$ cat src/rtl/execute_stage.sv
// Execute stage for the 64-bit LEGv8-style datapath: ALU, branch target and store data.
// Combinational by default; define EXECUTE_OUTPUT_REG_EN to register all outputs (1-cycle EX/MEM boundary).
module execute_stage (
    input  logic        clk,
    input  logic        reset,
    input  logic        AluSrc,
    input  logic [3:0]  AluControl,
    input  logic [63:0] PC_E,
    input  logic [63:0] signImm_E,
    input  logic [63:0] readData1_E,
    input  logic [63:0] readData2_E,
    output logic [63:0] PCBranch_E,
    output logic [63:0] aluResult_E,
    output logic [63:0] writeData_E,
    output logic        zero_E
);

    localparam logic [3:0] ALU_AND  = 4'b0000;
    localparam logic [3:0] ALU_OR   = 4'b0001;
    localparam logic [3:0] ALU_ADD  = 4'b0010;
    localparam logic [3:0] ALU_SUB  = 4'b0110;
    localparam logic [3:0] ALU_PASS = 4'b0111;
    localparam logic [3:0] ALU_NOR  = 4'b1100;

    logic [63:0] op_b;
    logic [63:0] alu_d;
    logic [63:0] pc_branch_d;
    logic [63:0] write_data_d;
    logic        zero_d;

    assign op_b         = AluSrc ? signImm_E : readData2_E;
    // Offset is in words; bits shifted past bit 63 are simply dropped.
    assign pc_branch_d  = PC_E + {signImm_E[61:0], 2'b00};
    assign write_data_d = readData2_E;

    always_comb begin
        alu_d = 64'd0;
        case (AluControl)
            ALU_AND:  alu_d = readData1_E & op_b;
            ALU_OR:   alu_d = readData1_E | op_b;
            ALU_ADD:  alu_d = readData1_E + op_b;
            ALU_SUB:  alu_d = readData1_E - op_b;
            ALU_PASS: alu_d = op_b;
            ALU_NOR:  alu_d = ~(readData1_E | op_b);
            default:  alu_d = 64'd0;
        endcase
    end

    assign zero_d = (alu_d == 64'd0);

`ifdef EXECUTE_OUTPUT_REG_EN
    logic [63:0] pc_branch_q;
    logic [63:0] alu_q;
    logic [63:0] write_data_q;
    logic        zero_q;

    // zero is registered from the same alu_d so it always agrees with aluResult_E.
    always_ff @(posedge clk or posedge reset) begin
        if (reset) begin
            pc_branch_q  <= 64'd0;
            alu_q        <= 64'd0;
            write_data_q <= 64'd0;
            zero_q       <= 1'b0;
        end else begin
            pc_branch_q  <= pc_branch_d;
            alu_q        <= alu_d;
            write_data_q <= write_data_d;
            zero_q       <= zero_d;
        end
    end

    assign PCBranch_E  = pc_branch_q;
    assign aluResult_E = alu_q;
    assign writeData_E = write_data_q;
    assign zero_E      = zero_q;
`else
    logic unused_clk_rst;
    assign unused_clk_rst = clk ^ reset;

    assign PCBranch_E  = pc_branch_d;
    assign aluResult_E = alu_d;
    assign writeData_E = write_data_d;
    assign zero_E      = zero_d;
`endif

endmodule

$ cat config.mk
export PLATFORM = ihp-sg13g2
export DESIGN_NAME = execute_stage
export DESIGN_NICKNAME = d
export VERILOG_FILES = /design/src/rtl/execute_stage.sv
export SDC_FILE = /design/constraint.sdc
export NUM_CORES = 1
export LEC_CHECK = 0
export ABC_CLOCK_PERIOD_IN_PS = 4900
export BUFFER_PORTS_ARGS = -buffer_cell sg13g2_buf_2
export CELL_PAD_IN_SITES_DETAIL_PLACEMENT = 0
export CELL_PAD_IN_SITES_GLOBAL_PLACEMENT = 1
export CORE_UTILIZATION = 41
export DETAILED_ROUTE_END_ITERATION = 10
export GPL_TIMING_DRIVEN = 0
export PLACE_DENSITY = 0.94
export SLEW_MARGIN = 25
export SYNTH_ARGS = -nofsm -noshare
export SYNTH_HDL_FRONTEND = slang
export SYNTH_SLANG_ARGS = --single-unit
$ cat constraint.sdc
create_clock -name vclk -period 4.9
set_input_delay 0.245 -clock vclk [all_inputs]
set_output_delay 0.245 -clock vclk [all_outputs]
set_load 0.01 [all_outputs]
# --- Word-level counts from Yosys, hierarchy flattened ---
# Cells that the tools add are included.
classes:
  n_addsub: 3
  n_bitwise: 3
  muxes: 2
  eq_ne: 5
  n_reduce_logical: 2
ops:
  columns: ["cell", "n"]
  rows:
  - ["64-bit case mux with 6 select lines", 1]
  - ["64-bit adder", 2]
  - ["64-bit AND", 1]
  - ["64-bit logical NOT", 1]
  - ["64-bit two-way mux", 1]
  - ["64-bit inverter", 1]
  - ["64-bit bitwise OR", 1]
  - ["64-bit subtractor", 1]
  - ["4-bit by 3-bit == test with 1-bit output (second input constant)", 2]
  - ["4-bit by 1-bit == test with 1-bit output (second input constant)", 1]
  - ["4-bit by 2-bit == test with 1-bit output (second input constant)", 1]
  - ["4-bit == test (second input constant)", 1]
  - ["4-bit logical NOT", 1]
word_totals:
  input_bits: 263
  output_inout_bits: 193
  elab_cells: 15
  ff_bits: 0

# --- Longest topological paths before layout ---
# Gate-level depths: netlist (run 1).
depth:
  word_depth: 5
  ltp_mapped: 39
  depth_no_buf: 28

# --- Worst setup path after synthesis (run 1) ---
# No wires, ideal clock.
synth_path:
  path_kind: "input to output"
  start: "in AluSrc"
  end: "out zero_E"
  cell_stages: 32
  arrival_ns: 4.305
  path_slack_ns: 0.350
  path_buffers: 5
  required_time_ns: 4.655
  path_cell_list: "buf_16 mux2_1 buf_4 nor3_1 and3_1 buf_4 buf_4 a21oi_1 xnor2_1 xnor2_1 or4_1 nor4_1 o21ai_1 nand2_1 a21o_1 buf_1 nand2_1 nand2_1 or3_1 a21oi_1 or4_1 nor4_1 nand4_1 or4_1 or4_1 nor4_1 nand3b_1 nor3_1 o21ai_1 or4_1 or4_1 nor4_2"
synth_via:
  elab_chain_cells: 5
  elab_cells_between_ends: 8
  classes_between: "add/sub: 2; mux: 2; bitwise: 3; reduce/logical: 1"
synth_rtl:
  columns: ["item", "line_no", "text"]
  rows:
  - ["from (decl)", "6", "input logic AluSrc,"]
  - ["64-bit two-way mux *", "31", "assign op_b = AluSrc ? signImm_E : readData2_E;"]
  - ["branches (longest 2 deep; another with 64-bit subtractor)", null, null]
  - ["64-bit case mux with 6 select lines *", "38", "case (AluControl)"]
  - ["named net aluResult_E[38]", "13", "output logic [63:0] aluResult_E,"]
  - ["64-bit logical NOT *", "49", "assign zero_d = (alu_d == 64'd0);"]
  - ["to (decl)", "15", "output logic zero_E"]
# Mark *: on every way through the listed nets, which the timed path passes.

# --- Final worst setup path (run 1) ---
layout_path:
  start: "in AluSrc"
  end: "out zero_E"
layout_via:
  elab_chain_cells: 5
  elab_cells_between_ends: 8
  classes_between: "add/sub: 2; mux: 2; bitwise: 3; reduce/logical: 1"
layout_rtl:
  columns: ["item", "line_no"]
  rows:
  - ["64-bit two-way mux *", "31"]
  - ["branches (longest 2 deep; another with 64-bit subtractor)", null]
  - ["64-bit case mux with 6 select lines *", "38"]
  - ["64-bit logical NOT *", "49"]
# Every way passes the cells marked *.

==> results.cfg, run 1 <==
[power_and_ir_drop]
netSwitchingFraction = 0.566
power_top_consumer = combinational logic
irDropWorstVdd_mv = 1.02
leakage_nw = 2040
report.power.total_mw = 1.63
pg_seq_mw = 0
combPwrFrac = 0.999
p_int_mw = 0.705
switchingPower_mw = 0.923
p_seq_frac = 0
pg_comb_mw = 1.63
power_density_nw_per_um2 = 46.7

[floorplan]
tap-cell-count = 0
core_um2 = 64800
row_count = 67
dieArea_um2 = 84800
initial_utilization = 0.415
chipHeight_um = 291
io_pins = 456
die_width_um = 291

[layout]
area_growth_pct = 29.6
seq_cells = 0
fillers = 4088
clkbuf_count = 0
n_antenna_cell = 0
multiInputGateArea_um2 = 23500
area.sequential_um2 = 0
nets = 3718
drive_above_1_share = 0.187

[sta]
slew_violations = 0
worst_slack_ns = -0.598
slew_headroom = 0.851
drv_fanout = 0
final-setup-viol-count = 9
fmax_mhz = 182
period_needed_ns = 5.50
final-hold-violation-count = 0
period_share = 1.12
tightest_slew_ns = 0.375
holdWs_ns = 0.613
rsz0062_at_grt = true

[drt]
drt_wl_total_um = 106000
metal4_wirelength_um = 13500
first_iter_violations = 2110
dr.pass1.iters = 5
wl_metal3_um = 47800
ant_nets = 0
vias_per_cell = 6.51
num_vias = 22500
metal2_length_um = 44100
drc_errors = 0
wl_per_cell_um = 30.6

[global_route]
grt_max_degree = 9
grt_overflow = 0
grt_util_all_layers = 0.153
grt_pass1_vias = 21200
antenna_found_initial = 0
grt_pass1_wl_um = 152000

[worst_setup_path]
required_ns = 4.66
crit_slowest_cell = or4_1
cp.arrival_ns = 5.25
endpoint_kind = primary output
critPathMaxFanout = 8
crit_start = AluSrc
slowest_delay_ns = 0.27
cp-start-kind = input port
crit_top_cell = buf_16
critPathKind = input port to primary output

[synthesis]
syn-cell-area_um2 = 26900
synth_most_common_cell = buf_1
seq_area_frac_synth = 0
syn_avg_cell_area_um2 = 9.78
ys_top_cells_by_count = 386 x buf_1, 304 x o21ai_1, 232 x nand2_1
synth_area_leaders = xnor2_1 11%, buf_1 10%, o21ai_1 10%
yosysTopAreaCellShare = 0.106
synth_cells = 2750
synth.largest_area_cell = xnor2_1
ys_types = 33
yosys_warnings = 1
syn_nets = 3013

[placed_design]
dpl_worst_slack_ns = -3.21
gp_congestion = 0.600
io_buffers = 317
dpl.hpwl_um = 85800

[job]
maxCapViolCount = 0

[min_path]
min_path_cells = 2
min_delay_worst_endpoint = PCBranch_E[0]
hp-start = PC_E[0]
min_path_type = input port to primary output

[cts]
cts_hold_buf = 0

[run_status]
status = finished, violations left
violations = negative setup slack
-- worst max-delay path: cells and delay by family --
family / cells / cell delay, ns
AOI/OAI and AO/OA: 10 / 1.19
xor gates and xnor gates: 2 / 0.34
buffers and inverters: 14 / 1.15
and+or+nand+nor: 16 / 2.34
-- metal layers --
layer | part of all wire | GRT usage | vias to the layer above
Metal5 | 0.0030 | 0.000568 | -
Metal4 | 0.13 | 0.0345 | 44
Metal3 | 0.45 | 0.253 | 1412
Metal2 | 0.42 | 0.337 | 10300
Metal1 | - | - | 10700
-- metrics by stage --
stage	utilization	std cells	cell area, µm²	TNS (ns)
finish	0.538	3453	34900	-3.06
global placement	0.460	3067	29800	-3.81
floorplan	-	2750	26900	0
CTS	0.527	3402	34100	-1.08
global route	0.538	3453	34900	-5.40
detailed placement	0.475	3206	30800	-66.45
-- cells in the final DEF, fill, tap and decap left out, drive strengths merged, types with 89 or more instances in the layout --
| cell | synthesis | routed |
|---|---|---|
| a22oi | 89 | 89 |
| xnor2 | 197 | 197 |
| o21ai | 304 | 304 |
| nand2 | 232 | 232 |
| inv | 124 | 124 |
| nor2 | 231 | 231 |
| nor3 | 114 | 114 |
| a21o | 108 | 108 |
| a21oi | 232 | 232 |
| buf | 445 | 1148 |
-- area by class of cell --
cell class | instances | share of cell area
multi-input combinational | 2181 | 0.673
timing repair buffer | 723 | 0.200
buffer | 425 | 0.108
inverter | 124 | 0.0195
-- cells by family after synthesis --
family / share of synthesized area
AO/OA/AOI/OAI: 0.300
XOR/XNOR: 0.152
buffers and inverters: 0.156
multiplexers: 0.0486
AND/OR/NAND/NOR: 0.344
-- power groups by stage --
stage               combinational (mW)  clock [mW]  sequential [mW]
global route                      1.75           0                0
CTS                               1.54           0                0
global placement                  1.35           0                0
detailed placement                1.39           0                0
floorplan                        0.930           0                0
-- how the worst max path moves through the flow --
stage / to / slack (ns)
floorplan: zero_E / 0.35
global placement: zero_E / -1.19
detailed placement: zero_E / -3.21
CTS: zero_E / -0.39
global route: zero_E / -0.88
finish: zero_E / -0.60
-- timing repair --
| item | in CTS | in global routing |
|---|---|---|
| setup endpoints to repair | 57 | 13 |
| gates resized for setup | 301 | 56 |
| setup buffers | 212 | 64 |
| pin swaps | 126 | 112 |
| hold endpoints to repair | 0 | 0 |
No activity file was read; power rests on OpenSTA's default activity.
==> inputs of run 2 (changes only) <==
--- a/config.mk
+++ b/config.mk
@@ -13,6 +13,7 @@
 export DETAILED_ROUTE_END_ITERATION = 10
 export GPL_TIMING_DRIVEN = 0
 export PLACE_DENSITY = 0.94
+export RECOVER_POWER = 100
 export SLEW_MARGIN = 25
 export SYNTH_ARGS = -nofsm -noshare
 export SYNTH_HDL_FRONTEND = slang
==> run 2 against run 1 <==
The flow still finishes with violations (negative setup slack). Combinational power about the same. Final cell count unchanged. Count of clock-buffer cells in the layout unchanged. Critical endpoint unchanged. Largest cell class unchanged.
==> results.cfg, run 2 (same netlist as run 1, synthesis figures left out) <==
[run_status]
violations = negative setup slack
status = finished, violations left

[layout]
area.sequential_um2 = 0
mostFrequentLayoutCells = 746 x buf_1, 309 x buf_2, 304 x o21ai_1
fillers = 4143
clkbuf_count = 0
final_common_cell = buf_1
drive_above_1_share = 0.156
area_growth_pct = 28.8
multiInputGateArea_um2 = 23400
n_antenna_cell = 0
seq_cells = 0
nets = 3718

[worst_setup_path]
crit_end = zero_E
cp-start-kind = input port
crit_start = AluSrc
cp.arrival_ns = 5.27
crit_top_cell = buf_16
critPathMaxFanout = 8
required_ns = 4.66
path_buf_inv = 14
critical-path-top-delay-family = simple AND/OR/NAND/NOR gates
endpoint_kind = primary output
crit_cells = 41
crit_slowest_cell = or4_1
slowest_delay_ns = 0.27
critPathKind = input port to primary output

[sta]
period_needed_ns = 5.52
rsz0062_at_grt = true
slew_headroom = 0.837
final-hold-violation-count = 0
drv_fanout = 0
worst_slack_ns = -0.617
holdWs_ns = 0.619
tightest_slew_ns = 0.408
fmax_mhz = 181
slew_violations = 0
final-setup-viol-count = 9
period_share = 1.13

[global_route]
grt_overflow = 0
grt_max_degree = 9
grt_pass1_wl_um = 152000
grt_pass1_vias = 21200
antenna_found_initial = 0
grt_util_all_layers = 0.153

[drt]
dr.pass1.iters = 5
vias_per_cell = 6.52
drc_errors = 0
first_iter_violations = 2074
ant_nets = 0
drt_wl_total_um = 106000
wl_per_cell_um = 30.7
num_vias = 22500

[min_path]
min_path_type = input port to primary output
hp-start = PC_E[1]

[placed_design]
io_buffers = 317
dpl.hpwl_um = 85800
dpl_worst_slack_ns = -3.21
gp_congestion = 0.600

[power_and_ir_drop]
netSwitchingFraction = 0.571
pg_comb_mw = 1.61
power_top_consumer = combinational logic
combPwrFrac = 0.999
irDropWorstVdd_mv = 1.03
power_density_nw_per_um2 = 46.5
switchingPower_mw = 0.921
p_seq_frac = 0
pg_seq_mw = 0
p_int_mw = 0.689
leakage_nw = 2040

[floorplan]
dieArea_um2 = 84800
core_um2 = 64800
tap-cell-count = 0
chipHeight_um = 291
io_pins = 456
die_width_um = 291
initial_utilization = 0.415
row_count = 67

[job]
maxCapViolCount = 0
[run 2: cell count changes in the layout (fill, tap and decap cells not counted)]
cell	delta
buf_1	+101
buf_2	-101
a21oi_1	+3
a21oi_2	-3
nor3_1	+1
nor3_2	-1
[run 2: final cells by class]
| class | count | area share |
|---|---|---|
| multi-input combinational | 2181 | 0.676 |
| inverter | 124 | 0.0196 |
| timing repair buffer | 723 | 0.196 |
| buffer | 425 | 0.109 |
[run 2: how the worst min path moves through the flow]
stage,end,slack (ns),cells after the start
2_1_floorplan,PCBranch_E[0],0.56,1
3_3_place_gp,PCBranch_E[0],0.61,2
3_5_place_dp,PCBranch_E[0],0.61,2
4_1_cts,PCBranch_E[0],0.61,2
5_1_grt,PCBranch_E[0],0.63,2
6_report,PCBranch_E[1],0.62,2
[run 2: per-layer routing]
metal / track usage / wire length [µm] / vias up
Metal5: 0.000568 / 448 / -
Metal3: 0.253 / 47800 / 1410
Metal4: 0.0345 / 13400 / 58
Metal1: - / - / 10700
Metal2: 0.337 / 44200 / 10300
[run 2: what timing repair did]
action | in CTS | in global routing
setup buffers | 212 | 64
hold buffers | 0 | 0
gates resized for setup | 301 | 56
endpoints found under the setup margin | 57 | 13
pin swaps | 126 | 112
[run 2: per-stage QoR]
stage | total power, mW | util | instance area, µm² | TNS (ns) | cells
2_1_floorplan | 0.930 | - | 26900 | 0 | 2750
3_3_place_gp | 1.35 | 0.460 | 29800 | -3.81 | 3067
3_5_place_dp | 1.39 | 0.475 | 30800 | -66.45 | 3206
4_1_cts | 1.54 | 0.527 | 34100 | -1.08 | 3402
5_1_grt | 1.73 | 0.535 | 34700 | -6.52 | 3453
6_report | 1.61 | 0.535 | 34700 | -3.05 | 3453
[run 2: power groups by stage]
stage	registers, mW	logic, mW	clock network (mW)
detailed placement	0	1.39	0
global placement	0	1.35	0
global route	0	1.73	0
floorplan	0	0.930	0
CTS	0	1.54	0
==> inputs of run 3 (changes only) <==
--- a/config.mk
+++ b/config.mk
@@ -5,11 +5,12 @@
 export SDC_FILE = /design/constraint.sdc
 export NUM_CORES = 1
 export LEC_CHECK = 0
+export ABC_AREA = 1
 export ABC_CLOCK_PERIOD_IN_PS = 4900
 export BUFFER_PORTS_ARGS = -buffer_cell sg13g2_buf_2
 export CELL_PAD_IN_SITES_DETAIL_PLACEMENT = 0
 export CELL_PAD_IN_SITES_GLOBAL_PLACEMENT = 1
-export CORE_UTILIZATION = 41
+export CORE_UTILIZATION = 36
 export DETAILED_ROUTE_END_ITERATION = 10
 export GPL_TIMING_DRIVEN = 0
 export PLACE_DENSITY = 0.94
==> run 3 against run 2 <==
The flow still finishes with violations (negative setup slack). Die area is 16% lower. Maximum frequency is 3.0% higher. Critical path type unchanged. Critical path depth is 15 higher. Final cell count is 10% lower. Via count is 22% lower. Largest cell class unchanged.
==> results.cfg, run 3 <==
[global_route]
antenna_found_initial = 0
grt_overflow = 0
grt_pass1_wl_um = 102000
grt_pass1_vias = 15900
grt_util_all_layers = 0.118
grt_max_degree = 9

[drt]
vias_per_cell = 5.66
dr.pass1.iters = 7
drt_wl_total_um = 71700
drc_errors = 0
num_vias = 17600
first_iter_violations = 1123
wl_per_cell_um = 23.1
ant_nets = 0

[power_and_ir_drop]
power_top_consumer = combinational logic
p_seq_frac = 0
pg_comb_mw = 1.20
irDropWorstVdd_mv = 2.01
power_density_nw_per_um2 = 45.3
combPwrFrac = 0.999
leakage_nw = 1770
report.power.total_mw = 1.20
p_int_mw = 0.498
pg_seq_mw = 0
switchingPower_mw = 0.703
netSwitchingFraction = 0.585

[sta]
fmax_mhz = 187
final-setup-viol-count = 13
slew_violations = 0
slew_headroom = 0.870
period_share = 1.09
final-hold-violation-count = 0
worst_slack_ns = -0.455
period_needed_ns = 5.36
drv_fanout = 0
tightest_slew_ns = 0.325
rsz0062_at_grt = true

[run_status]
violations = negative setup slack
status = finished, violations left

[placed_design]
gp_congestion = 0.611
place_inst = 2874
io_buffers = 450
dpl.hpwl_um = 59600

[synthesis]
syn-cell-area_um2 = 19400
yosys_warnings = 1
synth.largest_area_cell = nand2_1
ys_top_cells_by_count = 591 x nand2_1, 357 x inv_1, 300 x nor2_1
seq_area_frac_synth = 0
synth_cells = 2369
syn_nets = 2632
synth_most_common_cell = nand2_1
yosysTopAreaCellShare = 0.221
syn_avg_cell_area_um2 = 8.19
ys_types = 35
synth_area_leaders = nand2_1 22%, a21oi_1 13%, nor2_1 11%

[floorplan]
row_count = 61
die_width_um = 267
chipHeight_um = 267
core_um2 = 53500
dieArea_um2 = 71400
io_pins = 456
initial_utilization = 0.363
tap-cell-count = 0

[layout]
area_growth_pct = 36.8
nets = 3371
seq_cells = 0
finalNonFillerCells = 3106
clkbuf_count = 0
fillers = 3647
final_common_cell = buf_1
area.sequential_um2 = 0
n_antenna_cell = 0
drive_above_1_share = 0.232
mostFrequentLayoutCells = 469 x buf_1, 465 x nand2_1, 393 x buf_2

[worst_setup_path]
cp.arrival_ns = 5.11
crit_slowest_cell = nand3b_1
endpoint_kind = primary output
required_ns = 4.66
cp-start-kind = input port
critical-path-top-delay-family = simple AND/OR/NAND/NOR gates
critPathMaxFanout = 5
critPathKind = input port to primary output
path_buf_inv = 10
slowest_delay_ns = 0.17

[job]
maxCapViolCount = 0

[min_path]
min_path_type = input port to primary output
[run 3: worst paths after layout]
| path | slack, ns | start | cells past startpoint | end |
|---|---|---|---|---|
| worst min-delay path | 0.62 | PC_E[1] | 2 | PCBranch_E[1] |
| worst max-delay path | -0.46 | AluSrc | 56 | zero_E |
[run 3: cell type report]
type | count | area (µm²) | share of cell area
plain buffers | 142 | 1150 | 0.0434
inverters | 368 | 2080 | 0.0783
multi-input cells | 1859 | 17100 | 0.644
repair buffers | 737 | 6230 | 0.235
[run 3: per-layer routing]
layer   up-vias  wire (µm)  share of wire  global-route usage
Metal1     8793          -              -                   -
Metal2     7942      34500           0.48               0.283
Metal3      838      31300           0.44               0.193
Metal4       11       5820          0.081             0.00288
Metal5        -        101         0.0014                   0
[run 3: logic make-up (layout without fill, tap and decap cells)]
logic type             Yosys count  count (layout)  share of synthesized area
AND/OR/NAND/NOR               1280            1280                      0.526
buffers and inverters          510            1247                      0.163
AO/OA/AOI/OAI                  459             459                      0.221
XOR/XNOR                       119             119                     0.0890
multiplexers                     1               1                   0.000935
[run 3: repair_timing]
item,4_1_cts,5_1_grt
pin swaps,48,104
hold buffers,0,0
setup buffers,80,165
setup endpoints to repair,20,36
gates resized for setup,51,203
hold endpoints to repair,0,0
[run 3: power groups by stage]
stage	combinational (mW)	clock, mW	sequential [mW]
floorplan	0.646	0	0
global placement	1.00	0	0
detailed placement	1.03	0	0
CTS	1.06	0	0
global route	1.31	0	0
[run 3: per-stage QoR]
| step | worst slack [ns] | setup TNS (ns) | utilization | hold WS, ns | area [µm²] |
|---|---|---|---|---|---|
| 6_report | -0.455 | -3.13 | 0.497 | 0.618 | 26500 |
| 5_1_grt | -0.897 | -10.20 | 0.497 | 0.624 | 26500 |
| 4_1_cts | -0.417 | -2.14 | 0.462 | 0.615 | 24700 |
| 3_5_place_dp | -0.971 | -9.91 | 0.447 | 0.613 | 23900 |
| 3_3_place_gp | -0.702 | -4.33 | 0.439 | 0.614 | 23500 |
| 2_1_floorplan | 0.274 | 0 | - | 0.557 | 19400 |
